This design was run with modified .lib files in place of the original ASAP7 PDK's. Gate delays, capacitances and power were changed (see the excerpt below), so these are not the results of the original ASAP7. The PDK's .lef, .gds and wire RC files are unchanged.

===== config.mk =====
export PLATFORM = asap7
export DESIGN_NAME = time_set_ctrl
export DESIGN_NICKNAME = d
export VERILOG_FILES = /design/src/rtl/clock_pkg.sv /design/src/rtl/time_set_ctrl_blink_gen.sv /design/src/rtl/time_set_ctrl.sv
export SDC_FILE = /design/constraint.sdc
export NUM_CORES = 1
export LEC_CHECK = 0
export BC_NLDM_LIB_FILES = /design/modified/asap7sc7p5t_AO_RVT_FF_nldm_211120.lib /design/modified/asap7sc7p5t_INVBUF_RVT_FF_nldm_220122.lib /design/modified/asap7sc7p5t_OA_RVT_FF_nldm_211120.lib /design/modified/asap7sc7p5t_SIMPLE_RVT_FF_nldm_211120.lib /design/modified/asap7sc7p5t_SEQ_RVT_FF_nldm_220123.lib
export BUFFER_PORTS_ARGS = -buffer_cell BUFx3_ASAP7_75t_R
export CAP_MARGIN = 20
export CORE_UTILIZATION = 40
export CORNER = BC
export CTS_CLUSTER_SIZE = 28
export DETAILED_ROUTE_END_ITERATION = 8
export SLEW_MARGIN = 40
export SYNTH_ARGS = -nofsm -noshare
export SYNTH_HDL_FRONTEND = slang
export SYNTH_SLANG_ARGS = --single-unit

===== constraint.sdc =====
# times in ps, capacitances in fF
create_clock -name clk -period 260 [get_ports clk]
set_input_delay 26 -clock clk [delete_from_list [all_inputs] [get_ports clk]]
set_output_delay 26 -clock clk [all_outputs]
set_load 1 [all_outputs]

===== src/rtl/clock_pkg.sv =====
// Shared types and field limits for the digital clock time-setting path.
package clock_pkg;

  typedef enum logic [2:0] {
    ST_RUN,
    ST_EDIT_H,
    ST_EDIT_M,
    ST_EDIT_S,
    ST_COMMIT
  } state_t;

  localparam logic [1:0] FIELD_NONE = 2'd0;
  localparam logic [1:0] FIELD_HOUR = 2'd1;
  localparam logic [1:0] FIELD_MIN  = 2'd2;
  localparam logic [1:0] FIELD_SEC  = 2'd3;

  localparam int HOUR_W = 5;
  localparam int MIN_W  = 6;
  localparam int SEC_W  = 6;

  localparam logic [5:0] HOUR_MAX = 6'd23;
  localparam logic [5:0] MIN_MAX  = 6'd59;
  localparam logic [5:0] SEC_MAX  = 6'd59;

endpackage


===== src/rtl/time_set_ctrl_blink_gen.sv =====
// Blink generator: square wave of BLINK_HALF-cycle halves, held at 1 when disabled.
module blink_gen #(
  parameter int BLINK_HALF = 25_000_000
) (
  input  logic clk,
  input  logic rst,
  input  logic en,
  input  logic restart,
  output logic blink
);

  localparam int CW = (BLINK_HALF > 1) ? $clog2(BLINK_HALF) : 1;
  localparam logic [CW-1:0] CNT_LAST = CW'(BLINK_HALF - 1);

  logic [CW-1:0] r_cnt;
  logic          r_blink;

  always_ff @(posedge clk or posedge rst) begin
    if (rst) begin
      r_cnt   <= '0;
      r_blink <= 1'b1;
    end else if (!en || restart) begin
      r_cnt   <= '0;
      r_blink <= 1'b1;
    end else if (r_cnt == CNT_LAST) begin
      r_cnt   <= '0;
      r_blink <= ~r_blink;
    end else begin
      r_cnt   <= r_cnt + 1'b1;
    end
  end

  assign blink = r_blink;

endmodule


===== src/rtl/time_set_ctrl.sv =====
// Time-setting UI: MODE steps through hour/min/sec edit, INC/DEC adjust, commit loads the timekeeper.
module time_set_ctrl
  import clock_pkg::*;
#(
  parameter int BLINK_HALF  = 25_000_000,
  parameter int TIMEOUT_SEC = 10
) (
  input  logic              clk,
  input  logic              rst,
  input  logic              mode_pulse,
  input  logic              inc_pulse,
  input  logic              dec_pulse,
  input  logic              tick_1hz,
  input  logic [HOUR_W-1:0] cur_hour,
  input  logic [MIN_W-1:0]  cur_min,
  input  logic [SEC_W-1:0]  cur_sec,
  output logic              edit_active,
  output logic [1:0]        edit_field,
  output logic [HOUR_W-1:0] set_hour,
  output logic [MIN_W-1:0]  set_min,
  output logic [SEC_W-1:0]  set_sec,
  output logic              load_pulse,
  output logic              blink
);

  localparam logic [3:0] TMO_LAST = 4'(TIMEOUT_SEC - 1);

  function automatic logic [5:0] wrap_inc(input logic [5:0] v, input logic [5:0] max);
    return (v >= max) ? 6'd0 : v + 6'd1;
  endfunction

  function automatic logic [5:0] wrap_dec(input logic [5:0] v, input logic [5:0] max);
    return (v == 6'd0) ? max : v - 6'd1;
  endfunction

  state_t            r_state, w_next;
  logic [3:0]        r_tmo, w_tmo_next;
  logic [HOUR_W-1:0] r_hour, w_hour_next;
  logic [MIN_W-1:0]  r_min, w_min_next;
  logic [SEC_W-1:0]  r_sec, w_sec_next;
  logic              r_edit_active, r_load;
  logic [1:0]        r_field, w_field_next;
  logic              w_restart, w_next_edit, w_key, w_adj_inc, w_adj_dec;

  assign w_key     = mode_pulse | inc_pulse | dec_pulse;
  assign w_adj_inc = inc_pulse & ~dec_pulse & ~mode_pulse;
  assign w_adj_dec = dec_pulse & ~inc_pulse & ~mode_pulse;

  always_comb begin
    w_next      = r_state;
    w_tmo_next  = r_tmo;
    w_hour_next = r_hour;
    w_min_next  = r_min;
    w_sec_next  = r_sec;
    w_restart   = 1'b0;
    case (r_state)
      ST_RUN: begin
        if (mode_pulse) begin
          w_next      = ST_EDIT_H;
          w_hour_next = cur_hour;
          w_min_next  = cur_min;
          w_sec_next  = cur_sec;
          w_tmo_next  = 4'd0;
          w_restart   = 1'b1;
        end
      end
      ST_EDIT_H, ST_EDIT_M, ST_EDIT_S: begin
        // Key activity beats a coincident tick; timeout exits without a load.
        if (w_key) begin
          w_tmo_next = 4'd0;
        end else if (tick_1hz) begin
          if (r_tmo == TMO_LAST) begin
            w_next     = ST_RUN;
            w_tmo_next = 4'd0;
          end else begin
            w_tmo_next = r_tmo + 4'd1;
          end
        end
        if (inc_pulse || dec_pulse) w_restart = 1'b1;
        if (mode_pulse) begin
          case (r_state)
            ST_EDIT_H: w_next = ST_EDIT_M;
            ST_EDIT_M: w_next = ST_EDIT_S;
            default:   w_next = ST_COMMIT;
          endcase
        end else if (w_adj_inc || w_adj_dec) begin
          case (r_state)
            ST_EDIT_H: w_hour_next = w_adj_inc ? 5'(wrap_inc({1'b0, r_hour}, HOUR_MAX))
                                               : 5'(wrap_dec({1'b0, r_hour}, HOUR_MAX));
            ST_EDIT_M: w_min_next  = w_adj_inc ? wrap_inc(r_min, MIN_MAX) : wrap_dec(r_min, MIN_MAX);
            default:   w_sec_next  = w_adj_inc ? wrap_inc(r_sec, SEC_MAX) : wrap_dec(r_sec, SEC_MAX);
          endcase
        end
      end
      default: w_next = ST_RUN;
    endcase
  end

  always_comb begin
    w_field_next = FIELD_NONE;
    w_next_edit  = 1'b1;
    case (w_next)
      ST_EDIT_H: w_field_next = FIELD_HOUR;
      ST_EDIT_M: w_field_next = FIELD_MIN;
      ST_EDIT_S: w_field_next = FIELD_SEC;
      default:   w_next_edit  = 1'b0;
    endcase
  end

  always_ff @(posedge clk or posedge rst) begin
    if (rst) begin
      r_state       <= ST_RUN;
      r_tmo         <= 4'd0;
      r_hour        <= '0;
      r_min         <= '0;
      r_sec         <= '0;
      r_edit_active <= 1'b0;
      r_field       <= FIELD_NONE;
      r_load        <= 1'b0;
    end else begin
      r_state       <= w_next;
      r_tmo         <= w_tmo_next;
      r_hour        <= w_hour_next;
      r_min         <= w_min_next;
      r_sec         <= w_sec_next;
      r_edit_active <= w_next_edit;
      r_field       <= w_field_next;
      r_load        <= (w_next == ST_COMMIT);
    end
  end

  blink_gen #(.BLINK_HALF(BLINK_HALF)) u_blink (
    .clk     (clk),
    .rst     (rst),
    .en      (w_next_edit),
    .restart (w_restart),
    .blink   (blink)
  );

  assign edit_active = r_edit_active;
  assign edit_field  = r_field;
  assign set_hour    = r_hour;
  assign set_min     = r_min;
  assign set_sec     = r_sec;
  assign load_pulse  = r_load;

endmodule


===== asap7_excerpts/config.mk =====
# Excerpt of asap7/config.mk
# The design's config.mk overrides what is set with ?=.
export DONT_USE_CELLS          = *x1p*_ASAP7* *xp*_ASAP7*
export DONT_USE_CELLS          += SDF* ICG*
export MIN_ROUTING_LAYER       ?= M2
export MIN_CLK_ROUTING_LAYER   ?= M4
export MAX_ROUTING_LAYER       ?= M7

===== asap7_excerpts/tech.lef =====
# Excerpt of asap7/lef/asap7_tech_1x_201209.lef
LAYER M1
  TYPE ROUTING ;
  DIRECTION VERTICAL ;
  PITCH 0.036 ;
  WIDTH 0.018 ;
END M1
LAYER M2
  TYPE ROUTING ;
  DIRECTION HORIZONTAL ;
  WIDTH 0.018 ;
  PITCH 0.045 0.036 ;
END M2
LAYER M3
  TYPE ROUTING ;
  DIRECTION VERTICAL ;
  PITCH 0.036 ;
  WIDTH 0.018 ;
END M3
LAYER M4
  TYPE ROUTING ;
  DIRECTION HORIZONTAL ;
  PITCH 0.048 ;
  WIDTH 0.024 ;
END M4
LAYER M5
  TYPE ROUTING ;
  DIRECTION VERTICAL ;
  PITCH 0.048 ;
  WIDTH 0.024 ;
END M5
LAYER M6
  TYPE ROUTING ;
  DIRECTION HORIZONTAL ;
  PITCH 0.064 ;
  WIDTH 0.032 ;
END M6
LAYER M7
  TYPE ROUTING ;
  DIRECTION VERTICAL ;
  PITCH 0.064 ;
  WIDTH 0.032 ;
  TYPE ROUTING ;
  DIRECTION VERTICAL ;
END M7
# Excerpt of asap7/lef/asap7sc7p5t_28_R_1x_220121a.lef
SITE asap7sc7p5t
  CLASS CORE ;
  SIZE 0.054 BY 0.270 ;
END asap7sc7p5t

===== asap7_excerpts/setRC.tcl =====
# Excerpt of asap7/setRC.tcl
# Resistance in kohm and capacitance in fF, per um of wire. Final timing uses extracted values instead.
set_layer_rc -layer M2 -resistance 4.62311E-02 -capacitance 1.84542E-01
set_layer_rc -layer M3 -resistance 3.63251E-02 -capacitance 1.53955E-01
set_layer_rc -layer M4 -resistance 2.03083E-02 -capacitance 1.89434E-01
set_layer_rc -layer M5 -resistance 1.93005E-02 -capacitance 1.71593E-01
set_layer_rc -layer M6 -resistance 1.18619E-02 -capacitance 1.76146E-01
set_layer_rc -layer M7 -resistance 1.25311E-02 -capacitance 1.47030E-01
set_wire_rc -signal -resistance 3.23151E-02 -capacitance 1.73323E-01
set_wire_rc -clock -resistance 5.13971E-02 -capacitance 1.44549E-01

===== asap7_excerpts/modified/cells.lib =====
/* modified .lib: these are not the original PDK's values */
/* An excerpt, not the whole library; the values are the modified ones that the flow read. It holds,
   for a selection of cell families, the type with the most instances after synthesis of the first
   run. Some cells of the worst setup path after layout of the first run are included. Some of that
   path's arcs have their delay table, with only the index points near the path's slews and loads.
   Of an arc's conditions, only those that set its delay on the path are kept. Further tables are
   examples, with their first few index points only. All files have the units and conditions of the
   first. Other cells, attributes and tables are omitted. */
/* /design/modified/asap7sc7p5t_AO_RVT_FF_nldm_211120.lib (modified) */
library (asap7sc7p5t_AO_RVT_FF_nldm_211120) {
  delay_model : table_lookup;
  capacitive_load_unit (1,ff);
  leakage_power_unit : "1pW";
  time_unit : "1ps";
  voltage_unit : "1V";
  input_threshold_pct_fall : 50;
  input_threshold_pct_rise : 50;
  nom_voltage : 0.77;
  output_threshold_pct_fall : 50;
  output_threshold_pct_rise : 50;
  slew_lower_threshold_pct_fall : 10;
  slew_lower_threshold_pct_rise : 10;
  slew_upper_threshold_pct_fall : 90;
  slew_upper_threshold_pct_rise : 90;
  lu_table_template (delay_template_7x7_x1) {
    variable_1 : input_net_transition;
    variable_2 : total_output_net_capacitance;
  }
  cell (AO21x1_ASAP7_75t_R) {
    area : 0.08748;
    leakage_power () {
      value : 59.871;
    }
    pin (Y) {
      direction : output;
      function : "(A1 * A2) + (B)";
      timing () {
        related_pin : "A1";
        timing_sense : positive_unate;
        timing_type : combinational;
        cell_rise (delay_template_7x7_x1) {
          index_1 ("5, 10");
          index_2 ("0.72, 1.44");
          values ( \
            "11.9363, 14.1383", \
            "12.7862, 14.9918" \
          );
        }
      }
    }
    pin (A1) {
      direction : input;
      capacitance : 0.868011;
      rise_capacitance : 0.868011;
      fall_capacitance : 0.856236;
    }
    pin (A2) {
      direction : input;
      capacitance : 0.887842;
      rise_capacitance : 0.887842;
      fall_capacitance : 0.887601;
    }
    pin (B) {
      direction : input;
      capacitance : 0.888248;
      rise_capacitance : 0.877545;
      fall_capacitance : 0.888248;
    }
  }
}
/* /design/modified/asap7sc7p5t_INVBUF_RVT_FF_nldm_220122.lib (modified) */
library (asap7sc7p5t_INVBUF_RVT_FF_nldm_211120) {
  lu_table_template (delay_template_7x7_x1) {
    variable_1 : input_net_transition;
    variable_2 : total_output_net_capacitance;
  }
  cell (BUFx2_ASAP7_75t_R) {
    area : 0.0729;
    leakage_power () {
      value : 66.9735;
    }
    pin (Y) {
      direction : output;
      function : "A";
      timing () {
        related_pin : "A";
        timing_sense : positive_unate;
        timing_type : combinational;
        cell_rise (delay_template_7x7_x1) {
          index_1 ("5, 10");
          index_2 ("1.44, 2.88, 5.76");
          values ( \
            "9.23976, 10.905, 13.8578", \
            "10.35, 12.011, 14.9656" \
          );
        }
      }
    }
    pin (A) {
      direction : input;
      capacitance : 0.640517;
      rise_capacitance : 0.640517;
      fall_capacitance : 0.640144;
    }
  }
  cell (INVx1_ASAP7_75t_R) {
    area : 0.04374;
    leakage_power () {
      value : 21.2005;
    }
    pin (Y) {
      direction : output;
      function : "!A";
      timing () {
        related_pin : "A";
        timing_sense : negative_unate;
        timing_type : combinational;
        cell_rise (delay_template_7x7_x1) {
          index_1 ("5, 10");
          index_2 ("0.72, 1.44");
          values ( \
            "5.09658, 7.03448", \
            "6.54694, 8.68469" \
          );
        }
      }
    }
    pin (A) {
      direction : input;
      capacitance : 0.676879;
      rise_capacitance : 0.676841;
      fall_capacitance : 0.676879;
    }
  }
}
/* /design/modified/asap7sc7p5t_OA_RVT_FF_nldm_211120.lib (modified) */
library (asap7sc7p5t_OA_RVT_FF_nldm_211120) {
  lu_table_template (delay_template_7x7_x1) {
    variable_1 : input_net_transition;
    variable_2 : total_output_net_capacitance;
  }
  cell (OA211x2_ASAP7_75t_R) {
    area : 0.11664;
    leakage_power () {
      value : 107.673;
    }
    pin (Y) {
      direction : output;
      function : "(A1 * B * C) + (A2 * B * C)";
      timing () {
        related_pin : "C";
        timing_sense : positive_unate;
        timing_type : combinational;
        when : "(A1 * !A2 * B)";
        cell_rise (delay_template_7x7_x1) {
          index_1 ("10, 20, 40");
          index_2 ("1.44, 2.88");
          values ( \
            "27.8837, 31.7153", \
            "29.6904, 33.502", \
            "32.4948, 36.3859" \
          );
        }
      }
    }
    pin (A1) {
      direction : input;
      capacitance : 0.546578;
      rise_capacitance : 0.542005;
      fall_capacitance : 0.546578;
    }
    pin (A2) {
      direction : input;
      capacitance : 0.576123;
      rise_capacitance : 0.575768;
      fall_capacitance : 0.576123;
    }
    pin (B) {
      direction : input;
      capacitance : 0.441387;
      rise_capacitance : 0.441387;
      fall_capacitance : 0.434594;
    }
    pin (C) {
      direction : input;
      capacitance : 0.451734;
      rise_capacitance : 0.451734;
      fall_capacitance : 0.443533;
    }
  }
  cell (OAI21x1_ASAP7_75t_R) {
    area : 0.11664;
    pin (Y) {
      direction : output;
      function : "(!A1 * !A2) + (!B)";
      timing () {
        related_pin : "A2";
        timing_sense : negative_unate;
        timing_type : combinational;
        cell_rise (delay_template_7x7_x1) {
          index_1 ("40, 80");
          index_2 ("0.72, 1.44, 2.88");
          values ( \
            "17.6486, 21.1818, 27.3628", \
            "22.9124, 27.2891, 34.915" \
          );
        }
      }
    }
    pin (A1) {
      direction : input;
      capacitance : 1.2516;
      rise_capacitance : 1.2516;
      fall_capacitance : 1.23717;
    }
    pin (A2) {
      direction : input;
      capacitance : 1.08971;
      rise_capacitance : 1.08839;
      fall_capacitance : 1.08971;
    }
    pin (B) {
      direction : input;
      capacitance : 1.39268;
      rise_capacitance : 1.39205;
      fall_capacitance : 1.39268;
    }
  }
}
/* /design/modified/asap7sc7p5t_SIMPLE_RVT_FF_nldm_211120.lib (modified) */
library (asap7sc7p5t_SIMPLE_RVT_FF_nldm_250407) {
  lu_table_template (delay_template_7x7) {
    variable_1 : input_net_transition;
    variable_2 : total_output_net_capacitance;
  }
  power_lut_template (power_template_7x7) {
    variable_1 : input_transition_time;
    variable_2 : total_output_net_capacitance;
  }
  cell (AND3x1_ASAP7_75t_R) {
    area : 0.08748;
    cell_leakage_power : 63.8375;
    leakage_power () {
      value : 63.8375;
    }
    pin (Y) {
      direction : output;
      function : "(A * B * C)";
      timing () {
        related_pin : "A";
        timing_sense : positive_unate;
        timing_type : combinational;
        cell_rise (delay_template_7x7) {
          index_1 ("5, 10, 20");
          index_2 ("0.72, 1.44");
          values ( \
            "15.8741, 18.454", \
            "17.1396, 19.7052", \
            "19.6481, 22.2272" \
          );
        }
      }
      internal_power () {
        related_pin : "C";
        rise_power (power_template_7x7) {
          index_1 ("5, 10, 20");
          index_2 ("0.72, 1.44, 2.88");
          values ( \
            "0.535945, 0.550499, 0.568062", \
            "0.520142, 0.534539, 0.552157", \
            "0.505479, 0.514898, 0.530592" \
          );
        }
      }
    }
    pin (A) {
      direction : input;
      capacitance : 0.594523;
      rise_capacitance : 0.593704;
      fall_capacitance : 0.594523;
    }
    pin (B) {
      direction : input;
      capacitance : 0.557327;
      rise_capacitance : 0.557327;
      fall_capacitance : 0.547161;
    }
    pin (C) {
      direction : input;
      capacitance : 0.587329;
      rise_capacitance : 0.587329;
      fall_capacitance : 0.576465;
    }
  }
  cell (NAND2x1_ASAP7_75t_R) {
    area : 0.08748;
    cell_leakage_power : 64.9903;
    leakage_power () {
      value : 64.9903;
    }
    pin (Y) {
      direction : output;
      function : "(!A) + (!B)";
      timing () {
        related_pin : "A";
        timing_sense : negative_unate;
        timing_type : combinational;
        cell_rise (delay_template_7x7) {
          index_1 ("5, 10, 20");
          index_2 ("0.72, 1.44");
          values ( \
            "7.91004, 9.95234", \
            "9.58186, 11.6364", \
            "12.5402, 14.9847" \
          );
        }
      }
    }
    pin (A) {
      direction : input;
      capacitance : 1.46741;
      rise_capacitance : 1.46741;
      fall_capacitance : 1.42162;
    }
    pin (B) {
      direction : input;
      capacitance : 1.46955;
      rise_capacitance : 1.46736;
      fall_capacitance : 1.46955;
    }
  }
  cell (NOR2x1_ASAP7_75t_R) {
    area : 0.08748;
    cell_leakage_power : 42.2031;
    leakage_power () {
      value : 42.2031;
    }
    pin (Y) {
      direction : output;
      function : "(!A * !B)";
      timing () {
        related_pin : "A";
        timing_sense : negative_unate;
        timing_type : combinational;
        cell_rise (delay_template_7x7) {
          index_1 ("5, 10, 20");
          index_2 ("0.72, 1.44, 2.88");
          values ( \
            "6.0407, 7.72253, 11.012", \
            "7.12574, 8.86125, 12.1671", \
            "8.52362, 10.5928, 14.2662" \
          );
        }
      }
    }
    pin (A) {
      direction : input;
      capacitance : 1.52522;
      rise_capacitance : 1.47385;
      fall_capacitance : 1.52522;
    }
    pin (B) {
      direction : input;
      capacitance : 1.54587;
      rise_capacitance : 1.54587;
      fall_capacitance : 1.54312;
    }
  }
  cell (OR3x1_ASAP7_75t_R) {
    area : 0.08748;
    cell_leakage_power : 50.2366;
    leakage_power () {
      value : 50.2366;
    }
    pin (Y) {
      direction : output;
      function : "(A) + (B) + (C)";
      timing () {
        related_pin : "B";
        timing_sense : positive_unate;
        timing_type : combinational;
        cell_fall (delay_template_7x7) {
          index_1 ("10, 20, 40");
          index_2 ("2.88, 5.76");
          values ( \
            "24.9188, 31.7235", \
            "26.9493, 33.7541", \
            "30.3868, 37.3146" \
          );
        }
      }
      timing () {
        related_pin : "C";
        timing_sense : positive_unate;
        timing_type : combinational;
        cell_fall (delay_template_7x7) {
          index_1 ("10, 20, 40");
          index_2 ("5.76, 11.52, 23.04");
          values ( \
            "32.0558, 44.6371, 69.2252", \
            "33.6192, 46.2125, 70.7814", \
            "36.2531, 48.8944, 73.4821" \
          );
        }
      }
      internal_power () {
        related_pin : "C";
        rise_power (power_template_7x7) {
          index_1 ("5, 10, 20");
          index_2 ("0.72, 1.44");
          values ( \
            "0.451725, 0.466508", \
            "0.440479, 0.452234", \
            "0.429931, 0.440442" \
          );
        }
      }
    }
    pin (A) {
      direction : input;
      capacitance : 0.738675;
      rise_capacitance : 0.738675;
      fall_capacitance : 0.737288;
    }
    pin (B) {
      direction : input;
      capacitance : 0.692901;
      rise_capacitance : 0.67965;
      fall_capacitance : 0.692901;
    }
    pin (C) {
      direction : input;
      capacitance : 0.730283;
      rise_capacitance : 0.715474;
      fall_capacitance : 0.730283;
    }
  }
  cell (OR5x1_ASAP7_75t_R) {
    area : 0.11664;
    pin (Y) {
      direction : output;
      function : "(A) + (B) + (C) + (D) + (E)";
      timing () {
        related_pin : "D";
        timing_sense : positive_unate;
        timing_type : combinational;
        cell_fall (delay_template_7x7) {
          index_1 ("20, 40");
          index_2 ("1.44, 2.88, 5.76");
          values ( \
            "33.8363, 38.5659, 46.3907", \
            "36.4297, 41.1855, 49.0174" \
          );
        }
      }
    }
    pin (A) {
      direction : input;
      capacitance : 0.641094;
      rise_capacitance : 0.641094;
      fall_capacitance : 0.638943;
    }
    pin (B) {
      direction : input;
      capacitance : 0.5904;
      rise_capacitance : 0.577525;
      fall_capacitance : 0.5904;
    }
    pin (C) {
      direction : input;
      capacitance : 0.588136;
      rise_capacitance : 0.574636;
      fall_capacitance : 0.588136;
    }
    pin (D) {
      direction : input;
      capacitance : 0.588594;
      rise_capacitance : 0.574046;
      fall_capacitance : 0.588594;
    }
    pin (E) {
      direction : input;
      capacitance : 0.634663;
      rise_capacitance : 0.619188;
      fall_capacitance : 0.634663;
    }
  }
  cell (TIEHIx1_ASAP7_75t_R) {
    area : 0.04374;
    cell_leakage_power : 0.588095;
    leakage_power () {
      value : 0.588095;
    }
    pin (H) {
      direction : output;
      function : "1";
    }
  }
  cell (XNOR2x2_ASAP7_75t_R) {
    area : 0.16038;
    cell_leakage_power : 174.432;
    leakage_power () {
      value : 174.432;
    }
    pin (Y) {
      direction : output;
      function : "(A * B) + (!A * !B)";
      timing () {
        related_pin : "A";
        timing_sense : non_unate;
        timing_type : combinational;
        cell_rise (delay_template_7x7) {
          index_1 ("5, 10");
          index_2 ("1.44, 2.88, 5.76");
          values ( \
            "15.1368, 16.792, 19.7637", \
            "15.9802, 17.6394, 20.608" \
          );
        }
      }
    }
    pin (A) {
      direction : input;
      capacitance : 1.03895;
      rise_capacitance : 1.0328;
      fall_capacitance : 1.03895;
    }
    pin (B) {
      direction : input;
      capacitance : 0.973766;
      rise_capacitance : 0.973766;
      fall_capacitance : 0.881488;
    }
  }
}
/* /design/modified/asap7sc7p5t_SEQ_RVT_FF_nldm_220123.lib (modified) */
library (asap7sc7p5t_SEQ_RVT_FF_nldm_220123) {
  lu_table_template (delay_template_7x7) {
    variable_1 : input_net_transition;
    variable_2 : total_output_net_capacitance;
  }
  power_lut_template (passive_power_template_7x1) {
    variable_1 : input_transition_time;
  }
  cell (DFFASRHQNx1_ASAP7_75t_R) {
    area : 0.37908;
    leakage_power () {
      value : 209.738;
    }
    pin (QN) {
      direction : output;
      function : "IQN";
      timing () {
        related_pin : "CLK";
        timing_sense : non_unate;
        timing_type : rising_edge;
        cell_fall (delay_template_7x7) {
          index_1 ("10, 20");
          index_2 ("2.88, 5.76, 11.52");
          values ( \
            "44.4309, 53.2909, 67.5833", \
            "47.0112, 55.8716, 70.1615" \
          );
        }
      }
    }
    pin (CLK) {
      direction : input;
      capacitance : 0.684287;
      rise_capacitance : 0.684287;
      fall_capacitance : 0.684023;
      internal_power () {
        when : "(!D * !RESETN * !SETN * !QN)";
        rise_power (passive_power_template_7x1) {
          index_1 ("5, 10, 20");
          values ( \
            "0.52182, 0.51427, 0.506956" \
          );
        }
      }
    }
    pin (D) {
      direction : input;
      capacitance : 0.847863;
      rise_capacitance : 0.847863;
      fall_capacitance : 0.843895;
    }
    pin (RESETN) {
      direction : input;
      capacitance : 1.09196;
      rise_capacitance : 1.09196;
      fall_capacitance : 1.08841;
    }
    pin (SETN) {
      direction : input;
      capacitance : 1.58367;
      rise_capacitance : 1.58047;
      fall_capacitance : 1.58367;
    }
    ff (IQN,IQNN) {
      clear : "!SETN";
      clocked_on : "CLK";
      next_state : "!D";
      preset : "!RESETN";
    }
  }
}

(results with the modified .lib)
[Word level (Yosys, flattened, before mapping)]
Index checks and enable logic that the tools add are counted.
Widths: inputs -> output; s select.
Word-level totals
  register bits after elaboration: 54
  input bits: 23
  output and inout bits: 22
Operators by class
  $add $sub $neg: 8
  order comparisons: 3
  eq/ne operators: 16
  mux-type cells: 45
  bitwise logic cells: 10
  reduce and logical (&&, ||, !) cells: 17
Operators by type and width (number)
  $mux 6: 14
  $mux 25: 2
  $mux 5: 7
  $add 25x1->25 const B: 1
  $eq 25x25->1 const B: 1
  $pmux 6 s2: 2
  $mux 4: 4
  $mux 3: 5
  $reduce_and 5->1: 3
  $add 6x1->6 const B: 2
  $eq 3x2->1 const B: 4
  $ge 6x6->1 const B: 2
  $logic_not 6->1: 2
  $ne 2x2->1 const B: 6
  $pmux 3 s2: 2
  $sub 6x1->6 const B: 2
  $pmux 5 s2: 1
  $pmux 4 s2: 1
  $eq 3x1->1 const B: 2
  $pmux 2 s3: 1
  $reduce_or 3->1: 2
  $add 5x1->5 const B: 1
  $ge 5x5->1 const B: 1
  $logic_not 5->1: 1
  other kinds (16): 30

[Depth between registers and ports, before layout]
Gate-level depths: netlist of the first run.
  depth after elaboration: 12
  gate-level depth with buffers: 7

[By module]
A second synthesis of the first run with hierarchy kept.
Unflattened totals
  cell total of the unflattened synthesis: 379
  area total of the unflattened synthesis: 50.622 sq um
By module, submodules not included
  time_set_ctrl: instances 1, cells an instance 256, area each 31.595 sq um
  blink_gen: instances 1, cells an instance 123, area each 19.027 sq um

[Least setup slack after synthesis of the first run]
OpenSTA, ideal clock, no wires.
  kind: reg2reg
  start point: register u_blink.r_cnt[5]
  end point: register u_blink.r_cnt[22]
  setup time: 13.9 ps
  data arrival time: 189.3 ps
  required time: 246.1 ps
  setup slack: 56.9 ps
  stages on the path, launching flop included: 7
  path buffers: 1
  clock period less this slack: 203.1 ps
  path through: DFFASRHQNx1 > OR3x1 > OR5x1 > OR3x1 > BUFx3 > OAI21x1 > OA211x2
Between the ends
  cells in the longest elaborated chain, start to end: 3
  elaborated cells between the ends (all ways): 4
  those cells by class: add/sub (1); eq/ne (1); mux (2)
Ends and longest elaborated chain
  start: declaration: RTL line time_set_ctrl_blink_gen.sv:15  | logic [CW-1:0] r_cnt;
  start signal: assignment: RTL line time_set_ctrl_blink_gen.sv:29  | r_cnt <= r_cnt + 1'b1;
  $add 25x1->25 / $eq 25x25->1 (equally long branches): RTL line time_set_ctrl_blink_gen.sv:29, time_set_ctrl_blink_gen.sv:25
  $mux 25 *: RTL line time_set_ctrl_blink_gen.sv:25  | end else if (r_cnt == CNT_LAST) begin
  $mux 25 *: RTL line time_set_ctrl_blink_gen.sv:22  | end else if (!en || restart) begin
Mark *: on every way between the ends. The rest lies on a longest branch, timed or not.
A chain may end at the register's enable or synchronous reset.

[Final worst setup path of the first run]
  start point: register u_blink.r_cnt[5]
  end point: register u_blink.r_cnt[20]
The elaborated chain is that of the path after synthesis.

[The excerpt's cells in the synthesized netlist of the first run]
Cells by type
  DFFASRHQNx1: number 51, total area 19.333 sq um
  INVx1: number 43, total area 1.881 sq um
  OR3x1: number 33, total area 2.887 sq um
  AND3x1: number 29, total area 2.537 sq um
  NAND2x1: number 25, total area 2.187 sq um
  AO21x1: number 24, total area 2.100 sq um
  BUFx2: number 21, total area 1.531 sq um
  OA211x2: number 17, total area 1.983 sq um
  OAI21x1: number 17, total area 1.983 sq um
  XNOR2x2: number 11, total area 1.764 sq um
  OR5x1: number 9, total area 1.050 sq um
  NOR2x1: number 8, total area 0.700 sq um
  TIEHIx1: number 1, total area 0.044 sq um
  types not in the excerpt (25): number 107, total area 12.378 sq um
  total: number 396, total area 52.357 sq um

[Worst setup path after layout of the first run, arc by arc]
Extracted parasitics: loads include the wires, and delays are computed at the effective capacitance, not at the whole load.
Launch
  kind: reg2reg
  clock arrival at the launching flip-flop: 34.2 ps
Arcs
  DFFASRHQNx1: timing arc CLK to QN, edge in and out rise to fall, input wire delay 0.0 ps, input slew 20.0 ps, load 4.46 fF, arc delay 51.7 ps, output arrival 85.9 ps
  OR3x1: timing arc B to Y, edge in and out fall to fall, input wire delay 0.3 ps, input slew 33.4 ps, load 3.88 fF, arc delay 31.5 ps, output arrival 117.7 ps
  OR5x1: timing arc D to Y, edge in and out fall to fall, input wire delay 0.3 ps, input slew 23.2 ps, load 2.78 fF, arc delay 38.5 ps, output arrival 156.6 ps
  OR3x1: timing arc C to Y, edge in and out fall to fall, input wire delay 0.2 ps, input slew 20.9 ps, load 9.94 fF, arc delay 42.1 ps, output arrival 198.9 ps
  OAI21x1: timing arc A2 to Y, edge in and out fall to rise, input wire delay 1.5 ps, input slew 52.6 ps, load 0.66 fF, arc delay 19.0 ps, output arrival 219.4 ps
  OA211x2: timing arc C to Y, edge in and out rise to rise, input wire delay 0.1 ps, input slew 22.1 ps, load 0.88 fF, arc delay 28.5 ps, output arrival 247.9 ps
At the end point
  data arrival time: 248.0 ps
  required time: 282.1 ps
  setup slack: 34.1 ps

(results with the modified .lib)
==> impl_metrics.yaml, run 1 <==
route:
  wl_per_cell_um: 1.89
  drt-total-wl_um: 1070
  vias_per_cell: 6.99
  drtAntennaViolNets: 0
  vias: 3947
  drt_iter0_markers: 139
  drc: 0
  first_pass_iters: 3
power_and_ir_drop:
  power_density_nw_per_um2: 31200
  vdd_drop_max_v: 0.0104
  p_seq_frac: 0.331
  clockPowerShare: 0.106
  p_sw_mw: 0.715
  p_sw_frac: 0.379
  intPower_mw: 1.17
  comb_power_share: 0.563
  p_leak_nw: 27.0
finish:
  final_cells: 565
  drive_gt1_frac: 0.287
  area_growth_pct: 15.6
  diodes: 0
  final_cell_mix: "DFFASRHQNx1 (51), TIEHIx1 (51), BUFx3 (51)"
  fin_nets: 503
setup_path:
  critPathTopFamily: "simple AND/OR/NAND/NOR gates"
  crit_chain: "OR3x1 -> OR5x1 -> OR3x1 -> OAI21x1 -> OA211x2"
  cp-start-kind: "flop"
  worstSetupPathType: "flop to flop"
  endpoint_kind: "flop"
  worstPathArrival_ps: 248
  crit_buf_inv: 0
  ff2ff_setup_slack_ps: 34
  worst_path_most_repeated_cell: "OR3x1"
  max_stage_delay_ps: 52
  r2r_start: "u_blink.r_cnt[5]"
  crit_fanout: 11
  cp_slowest_cell: "DFFASRHQNx1"
  ff2ff_path_depth: 5
  timing.rr.end: "u_blink.r_cnt[20]"
  cp_data_required_time_ps: 282
cts:
  post_cts_resized: 0
  cts_root_buffer: "BUFx4"
  cts_buffers: 5
  cts.sinks: 51
  post-cts-setup-buffers: 0
  cts_tree: "done"
  clk_latency_ps: 34
  ctsLongestPathBuffers: 2
  ctsHtreeMaxLevel: 2
  cts.clk_slew.worst_paths_ps: 21
synthesis:
  seq_area_frac_synth: 0.369
  post_synth_num_cell_types: 38
  synth_area_um2: 52.4
  synthCells: 396
  synthFlopType: "DFFASRHQNx1"
  avgSynthCellArea_um2: 0.132
  yosys_warnings: 1
  async_reset_ff_frac: 1.00
  ys_ff_latch: 51
status:
  status: "finished clean"
timing:
  relSlewSlack: 0.691
  tightest_slew_ps: 98.8
  skew_ps: 2.95
  hold_viol: 0
  rsz0062_at_grt: "no"
  fin_crit_ps: 226
  period_share: 0.869
  setup_viol: 0
  fmax_mhz: 4430
  slew_violations: 0
  fin_tns_setup_ps: 0
die:
  fp-row-count: 42
  die-area_um2: 181
  dieWidth_um: 13.4
  coreArea_um2: 129
  ioPinCount: 45
  start_util: 0.405
  die_h_um: 13.4
placement:
  io_buffers: 44
  gp_congestion: 0.561
  dp_cells: 556
  place_hpwl_um: 787
run:
  drv_cap: 0
global_routing:
  grt_pass1_wl_um: 1740
  grt_use_total: 0.0747
  grt_max_degree: 41
  grt_remaining_overflow: 0
  first_global_vias: 3672
worst_hold_path:
  hold_path_class: "input port to asynchronous set/reset pin"
[power by group through the flow]
stage / Combinational [mW] / Sequential (mW) / Clock [mW]
2_1_floorplan: 0.977 / 0.558 / 0
3_3_place_gp: 1.06 / 0.635 / 0
3_5_place_dp: 1.06 / 0.636 / 0
4_1_cts: 1.06 / 0.625 / 0.204
5_1_grt: 1.10 / 0.634 / 0.212
6_report: 1.06 / 0.625 / 0.200
[worst min-delay path, delay by kind of cell]
family,cells,cell delay (ps)
buf+inv,3,34
[layer usage]
| layer | vias up | routed length, µm | part of all wire | global-route usage |
|---|---|---|---|---|
| M1 | 1529 | - | - | - |
| M5 | 0 | 33 | 0.031 | 0.0232 |
| M6 | 0 | 0 | 0 | 0 |
| M3 | 209 | 496 | 0.46 | 0.140 |
| M7 | - | 0 | 0 | 0 |
| M2 | 2175 | 449 | 0.42 | 0.184 |
| M4 | 34 | 90 | 0.084 | 0.0197 |
[flip-flops by register name, indices dropped and copies added, names as in the netlist]
| register | count |
|---|---|
| set_min | 6 |
| u_blink.r_cnt | 25 |
| edit_active | 1 |
| set_sec | 6 |
| u_blink.blink | 1 |
| set_hour | 5 |
| edit_field | 2 |
| r_tmo | 4 |
| load_pulse | 1 |
[cell families (layout without fill, tap and decap cells)]
family          Yosys count  in the layout  share of synthesized area
simple gates            159            159                      0.283
compound gates           99             99                      0.217
buf+inv                  68            103                     0.0746
flops                    51             51                      0.369
xor+xnor                 18             18                     0.0554
other cells               1             51                   0.000835
[what timing repair did]
item,4_1_cts,5_1_grt
endpoints found under the setup margin,0,0
hold endpoints to repair,10,0
hold buffers,1,0
[through the flow]
stage                     setup WS [ps]   util  instance area [µm²]  hold slack (ps)  total power, mW
after floorplan                    55.3      -                 54.5             36.1             1.54
after global placement             42.9  0.460                 59.4             32.9             1.69
final                              34.1  0.468                 60.5             4.40             1.89
after detailed placement           38.0  0.460                 59.4             33.6             1.70
after CTS                          35.3  0.468                 60.5             4.62             1.89
after global routing               27.6  0.468                 60.5             3.95             1.95
[synth_stat cells (all sizes together) (11+ instances only)]
cell type	count	area [µm²]
AND3	29	2.54
OR4	12	1.22
AO21	24	2.10
XNOR2	12	1.94
NAND2	26	2.33
OAI21	17	1.98
OR3	33	2.89
AND2	17	1.55
INV	43	1.88
OA21	13	1.33
DFFASRHQN	51	19.3
OA211	17	1.98
BUF	25	2.03
AND4	11	1.12
[worst max-delay path by stage]
stage / startpoint / to / slack (ps) / cells past startpoint
3_5_place_dp: u_blink.r_cnt[5] / u_blink.r_cnt[20] / 38 / 5
4_1_cts: u_blink.r_cnt[5] / u_blink.r_cnt[20] / 35 / 5
2_1_floorplan: rst / u_blink.blink / 55 / 1
3_3_place_gp: u_blink.r_cnt[5] / u_blink.r_cnt[20] / 43 / 5
6_report: u_blink.r_cnt[5] / u_blink.r_cnt[20] / 34 / 5
5_1_grt: u_blink.r_cnt[5] / u_blink.r_cnt[20] / 28 / 5
[final cells by class]
cell class,instances,area (µm²)
clock buffers,5,0.510
clock inverters,3,0.496
fillers,700,68.7
inverters,43,1.90
multi-input cells,276,29.1
flip-flops and latches,51,19.3
well taps,84,2.45
tie cells,51,2.23
repair buffers,52,4.53
(Power assumes the default switching activity.)
==> inputs of run 2 (changes only) <==
--- a/config.mk
+++ b/config.mk
@@ -8,10 +8,11 @@
 export BC_NLDM_LIB_FILES = /design/modified/asap7sc7p5t_AO_RVT_FF_nldm_211120.lib /design/modified/asap7sc7p5t_INVBUF_RVT_FF_nldm_220122.lib /design/modified/asap7sc7p5t_OA_RVT_FF_nldm_211120.lib /design/modified/asap7sc7p5t_SIMPLE_RVT_FF_nldm_211120.lib /design/modified/asap7sc7p5t_SEQ_RVT_FF_nldm_220123.lib
 export BUFFER_PORTS_ARGS = -buffer_cell BUFx3_ASAP7_75t_R
 export CAP_MARGIN = 20
-export CORE_UTILIZATION = 40
+export CORE_UTILIZATION = 59
 export CORNER = BC
 export CTS_CLUSTER_SIZE = 28
 export DETAILED_ROUTE_END_ITERATION = 8
+export PLACE_DENSITY = 0.82
 export SLEW_MARGIN = 40
 export SYNTH_ARGS = -nofsm -noshare
 export SYNTH_HDL_FRONTEND = slang
(results with the modified .lib)
==> impl_metrics.yaml, run 2 (synthesis results as in run 1) <==
status:
  status: "finished clean"
power_and_ir_drop:
  vdd_drop_max_v: 0.00946
  p_sw_frac: 0.383
  p_sw_mw: 0.708
  power_density_nw_per_um2: 30900
  p_total_mw: 1.85
  clockPowerShare: 0.093
  intPower_mw: 1.14
  p_seq_frac: 0.338
  comb_power_share: 0.569
  p_leak_nw: 26.8
route:
  drt_iter0_markers: 128
  drc: 0
  vias: 4049
  wl_per_cell_um: 1.85
  vias_per_cell: 7.39
  drtAntennaViolNets: 0
  first_pass_iters: 4
  drt-total-wl_um: 1010
global_routing:
  grt_max_degree: 38
  grt_pass1_wl_um: 1670
  first_global_vias: 3664
  grt_remaining_overflow: 0
  grt_use_total: 0.0937
setup_path:
  worstSetupPathType: "flop to flop"
  timing.rr.end: "u_blink.r_cnt[20]"
  ff2ff_path_depth: 5
  cp_data_required_time_ps: 283
  endpoint_kind: "flop"
  worstPathArrival_ps: 249
  cp-start-kind: "flop"
  ff2ff_setup_slack_ps: 34
  startpoint: "u_blink.r_cnt[5]"
  crit_fanout: 11
  r2r_start: "u_blink.r_cnt[5]"
placement:
  place_hpwl_um: 757
  io_buffers: 44
  gp_congestion: 0.553
  place_area_um2: 58.9
finish:
  diodes: 0
  drive_gt1_frac: 0.285
  fin_area_um2: 59.8
  area_growth_pct: 14.3
  largest_reg_flops: 25
  final_cell_mix: "DFFASRHQNx1 (51), TIEHIx1 (51), BUFx3 (50)"
  fin_nets: 502
  top_register: "u_blink.r_cnt"
timing:
  setup_viol: 0
  tightest_slew_ps: 83.6
  skew_ps: 5.63
  fin_crit_ps: 226
  fmax_mhz: 4420
  period_share: 0.871
  hold_viol: 0
  rsz0062_at_grt: "no"
  relSlewSlack: 0.739
  fin_tns_setup_ps: 0
  slew_violations: 0
die:
  die_h_um: 11.4
  fp-row-count: 34
  ioPinCount: 45
  die-area_um2: 130
  dieWidth_um: 11.4
  coreArea_um2: 85.8
  start_util: 0.611
cts:
  post-cts-setup-buffers: 0
  cts_buffers: 5
  ctsLongestPathBuffers: 2
  clk_latency_ps: 35
  cts_tree: "done"
  cts_root_buffer: "BUFx2"
  cts.clk_slew.worst_paths_ps: 32
  ctsHtreeMaxLevel: 2
  cts.sinks: 51
run:
  drv_cap: 0
worst_hold_path:
  hold_path_class: "input port to asynchronous set/reset pin"
-- run 2: changes by cell type in the layout (fill, tap and decap cells not counted) --
| cell | before | now |
|---|---|---|
| BUFx2 | 1 | 6 |
| BUFx4 | 5 | 0 |
| BUFx3 | 51 | 50 |
-- run 2: per-stage QoR --
stage | std cells | worst slack [ps] | hold WS (ps) | util
finish | 548 | 33.5 | 4.55 | 0.698
global route | 548 | 26.3 | 4.40 | 0.698
CTS | 548 | 32.6 | 4.23 | 0.698
detailed placement | 539 | 38.1 | 36.6 | 0.687
global placement | 539 | 43.6 | 36.6 | 0.687
floorplan | 446 | 55.3 | 36.1 | -
-- run 2: final cells by class --
class                   instances  area, µm²
clock buffers                   5      0.365
clock inverters                 3      0.496
fillers                       460       25.9
inverters                      43       1.90
multi-input cells             276       29.1
flip-flops and latches         51       19.3
well taps                      68       1.98
tie cells                      51       2.23
repair buffers                 51       4.45
-- run 2: metal layers --
metal | global-route usage | vias to the layer above | share of wire | routed length (µm)
M2 | 0.227 | 2157 | 0.35 | 350
M7 | 0 | - | 0 | 0
M1 | - | 1527 | - | -
M6 | 0 | 0 | 0 | 0
M3 | 0.187 | 318 | 0.50 | 503
M5 | 0.0230 | 0 | 0.032 | 32
M4 | 0.0207 | 47 | 0.13 | 128
-- run 2: what timing repair did --
action,CTS,global route
hold endpoints to repair,13,0
setup endpoints to repair,0,0
hold buffers,1,0
resized for setup,0,0
-- run 2: worst max-delay path by stage --
| stage | to | depth (start not counted) |
|---|---|---|
| after global routing | u_blink.r_cnt[20] | 5 |
| after detailed placement | u_blink.r_cnt[20] | 5 |
| after floorplan | u_blink.blink | 1 |
| after CTS | u_blink.r_cnt[20] | 5 |
| after global placement | u_blink.r_cnt[21] | 5 |
| final | u_blink.r_cnt[20] | 5 |
-- run 2: worst max-delay path, cell delays in order, from the launching register on --
cell	delay, ps
DFFASRHQNx1	54
OR3x1	31
OR5x1	39
OR3x1	43
OAI21x1	19
OA211x2	29
-- run 2: power groups by stage --
| stage | Sequential, mW | Clock [mW] | Combinational [mW] |
|---|---|---|---|
| final | 0.625 | 0.173 | 1.05 |
| after global routing | 0.632 | 0.182 | 1.09 |
| after CTS | 0.624 | 0.174 | 1.05 |
| after detailed placement | 0.636 | 0 | 1.05 |
| after global placement | 0.634 | 0 | 1.04 |
| after floorplan | 0.558 | 0 | 0.977 |
==> inputs of run 3 (changes only) <==
--- a/config.mk
+++ b/config.mk
@@ -8,11 +8,11 @@
 export BC_NLDM_LIB_FILES = /design/modified/asap7sc7p5t_AO_RVT_FF_nldm_211120.lib /design/modified/asap7sc7p5t_INVBUF_RVT_FF_nldm_220122.lib /design/modified/asap7sc7p5t_OA_RVT_FF_nldm_211120.lib /design/modified/asap7sc7p5t_SIMPLE_RVT_FF_nldm_211120.lib /design/modified/asap7sc7p5t_SEQ_RVT_FF_nldm_220123.lib
 export BUFFER_PORTS_ARGS = -buffer_cell BUFx3_ASAP7_75t_R
 export CAP_MARGIN = 20
-export CORE_UTILIZATION = 59
+export CORE_UTILIZATION = 57
 export CORNER = BC
 export CTS_CLUSTER_SIZE = 28
 export DETAILED_ROUTE_END_ITERATION = 8
-export PLACE_DENSITY = 0.82
+export PLACE_DENSITY = 0.79
 export SLEW_MARGIN = 40
 export SYNTH_ARGS = -nofsm -noshare
 export SYNTH_HDL_FRONTEND = slang
(results with the modified .lib)
==> impl_metrics.yaml, run 3 (synthesis results as in run 1) <==
status:
  status: "finished clean"
setup_path:
  crit_buf_inv: 0
  r2r_start: "u_blink.r_cnt[0]"
  cp_slowest_cell: "OR5x1"
  crit_fanout: 10
  path_depth: 5
  cp_data_required_time_ps: 282
  critPathTopFamily: "simple AND/OR/NAND/NOR gates"
  worstSetupPathType: "flop to flop"
  max_stage_delay_ps: 55
  worstSetupEndpoint: "u_blink.r_cnt[15]"
  crit_chain: "OR5x1 -> OR4x1 -> OR3x1 -> OAI21x1 -> AND3x1"
  endpoint_kind: "flop"
  ff2ff_path_depth: 5
  timing.rr.end: "u_blink.r_cnt[15]"
  startpoint: "u_blink.r_cnt[0]"
  ff2ff_setup_slack_ps: 30
  cp-start-kind: "flop"
  worstPathArrival_ps: 251
route:
  wl_per_cell_um: 1.84
  vias_per_cell: 7.39
  vias: 4058
  drc: 0
  drtAntennaViolNets: 0
  first_pass_iters: 4
  drt_iter0_markers: 131
  drt-total-wl_um: 1010
cts:
  clk_latency_ps: 36
  ctsLongestPathBuffers: 2
  cts_buffers: 5
  post_cts_resized: 0
  cts_tree: "done"
  ctsHtreeMaxLevel: 2
  cts.sinks: 51
  cts_root_buffer: "BUFx2"
  post-cts-setup-buffers: 0
  cts.clk_slew.worst_paths_ps: 36
  hold_buffers: 0
timing:
  period_share: 0.884
  fin_tns_setup_ps: 0
  tightest_slew_ps: 147
  rsz0062_at_grt: "no"
  relSlewSlack: 0.541
  fin_crit_ps: 230
  skew_ps: 6.04
  hold_viol: 0
  fmax_mhz: 4350
  slew_violations: 0
  setup_viol: 0
power_and_ir_drop:
  p_leak_nw: 26.8
  power_density_nw_per_um2: 31000
  vdd_drop_max_v: 0.00939
  p_seq_frac: 0.334
  clockPowerShare: 0.098
  p_sw_frac: 0.384
  comb_power_share: 0.568
  p_sw_mw: 0.715
  intPower_mw: 1.15
global_routing:
  grt_remaining_overflow: 0
  grt_max_degree: 33
  grt_use_total: 0.0916
  first_global_vias: 3610
  grt_pass1_wl_um: 1650
die:
  coreArea_um2: 90.3
  ioPinCount: 45
  die-area_um2: 134
  start_util: 0.580
  die_h_um: 11.6
  fp-row-count: 35
  dieWidth_um: 11.6
finish:
  fin_nets: 501
  nFillCells: 511
  final_cell_mix: "DFFASRHQNx1 (51), TIEHIx1 (51), BUFx3 (50)"
  diodes: 0
  fin_area_um2: 60.0
  finish.utilization: 0.665
  area_growth_pct: 14.6
  final_cells: 549
  drive_gt1_frac: 0.286
  largest_reg_flops: 25
  top_register: "u_blink.r_cnt"
placement:
  place_area_um2: 58.9
  gp_congestion: 0.558
  place_hpwl_um: 756
  dp_cells: 541
  io_buffers: 44
worst_hold_path:
  hold_path_class: "input port to flop"
run:
  drv_cap: 0
[run 3: cell count changes in the layout (fill, tap and decap cells not counted)]
cell / change
CKINVDCx6p67: -1
INVx5: -1
CKINVDCx8: +1
CKINVDCx5p33: +1
INVx1: -1
INVx3: +1
BUFx2: -1
[run 3: metal layers]
metal / routed length, µm / vias to the layer above / GRT usage
M1: - / 1525 / -
M2: 382 / 2238 / 0.225
M3: 503 / 259 / 0.183
M4: 97 / 36 / 0.0190
M5: 26 / 0 / 0.0206
M6: 0 / 0 / 0
M7: 0 / - / 0
[run 3: power by group through the flow]
stage	Sequential (mW)	Clock (mW)	Combinational (mW)
3_5_place_dp	0.632	0	1.05
6_report	0.622	0.182	1.06
5_1_grt	0.630	0.192	1.10
2_1_floorplan	0.558	0	0.977
4_1_cts	0.621	0.182	1.06
3_3_place_gp	0.630	0	1.05
[run 3: layout make-up]
type | count | area, µm² | area share
Inverter | 43 | 1.90 | 0.0316
Clock inverter | 3 | 0.714 | 0.0119
Sequential cell | 51 | 19.3 | 0.322
Tie cell | 51 | 2.23 | 0.0372
Multi-Input combinational cell | 276 | 29.1 | 0.484
Clock buffer | 5 | 0.365 | 0.00607
Tap cell | 70 | 2.04 | 0.0340
Timing Repair Buffer | 50 | 4.37 | 0.0729
[run 3: worst min path at each step]
stage,start,endpoint,slack (ps),cells past startpoint
finish,cur_min[2],set_min[2],4,3
global route,cur_min[2],set_min[2],3,3
CTS,cur_min[2],set_min[2],5,3
detailed placement,mode_pulse,load_pulse,46,2
global placement,mode_pulse,load_pulse,45,2
floorplan,cur_min[2],set_min[2],36,2
[run 3: through the flow]
| stage | power, mW | hold slack [ps] | worst slack, ps |
|---|---|---|---|
| floorplan | 1.54 | 36.1 | 55.3 |
| global placement | 1.68 | 45.2 | 44.1 |
| detailed placement | 1.69 | 45.6 | 40.6 |
| CTS | 1.86 | 4.71 | 34.9 |
| global route | 1.92 | 3.27 | 27.5 |
| finish | 1.86 | 4.32 | 30.2 |
[run 3: tightest hold or removal path: stages]
cell	delay (ps)
BUFx3	7
OAI21x1	11
OAI22x1	9
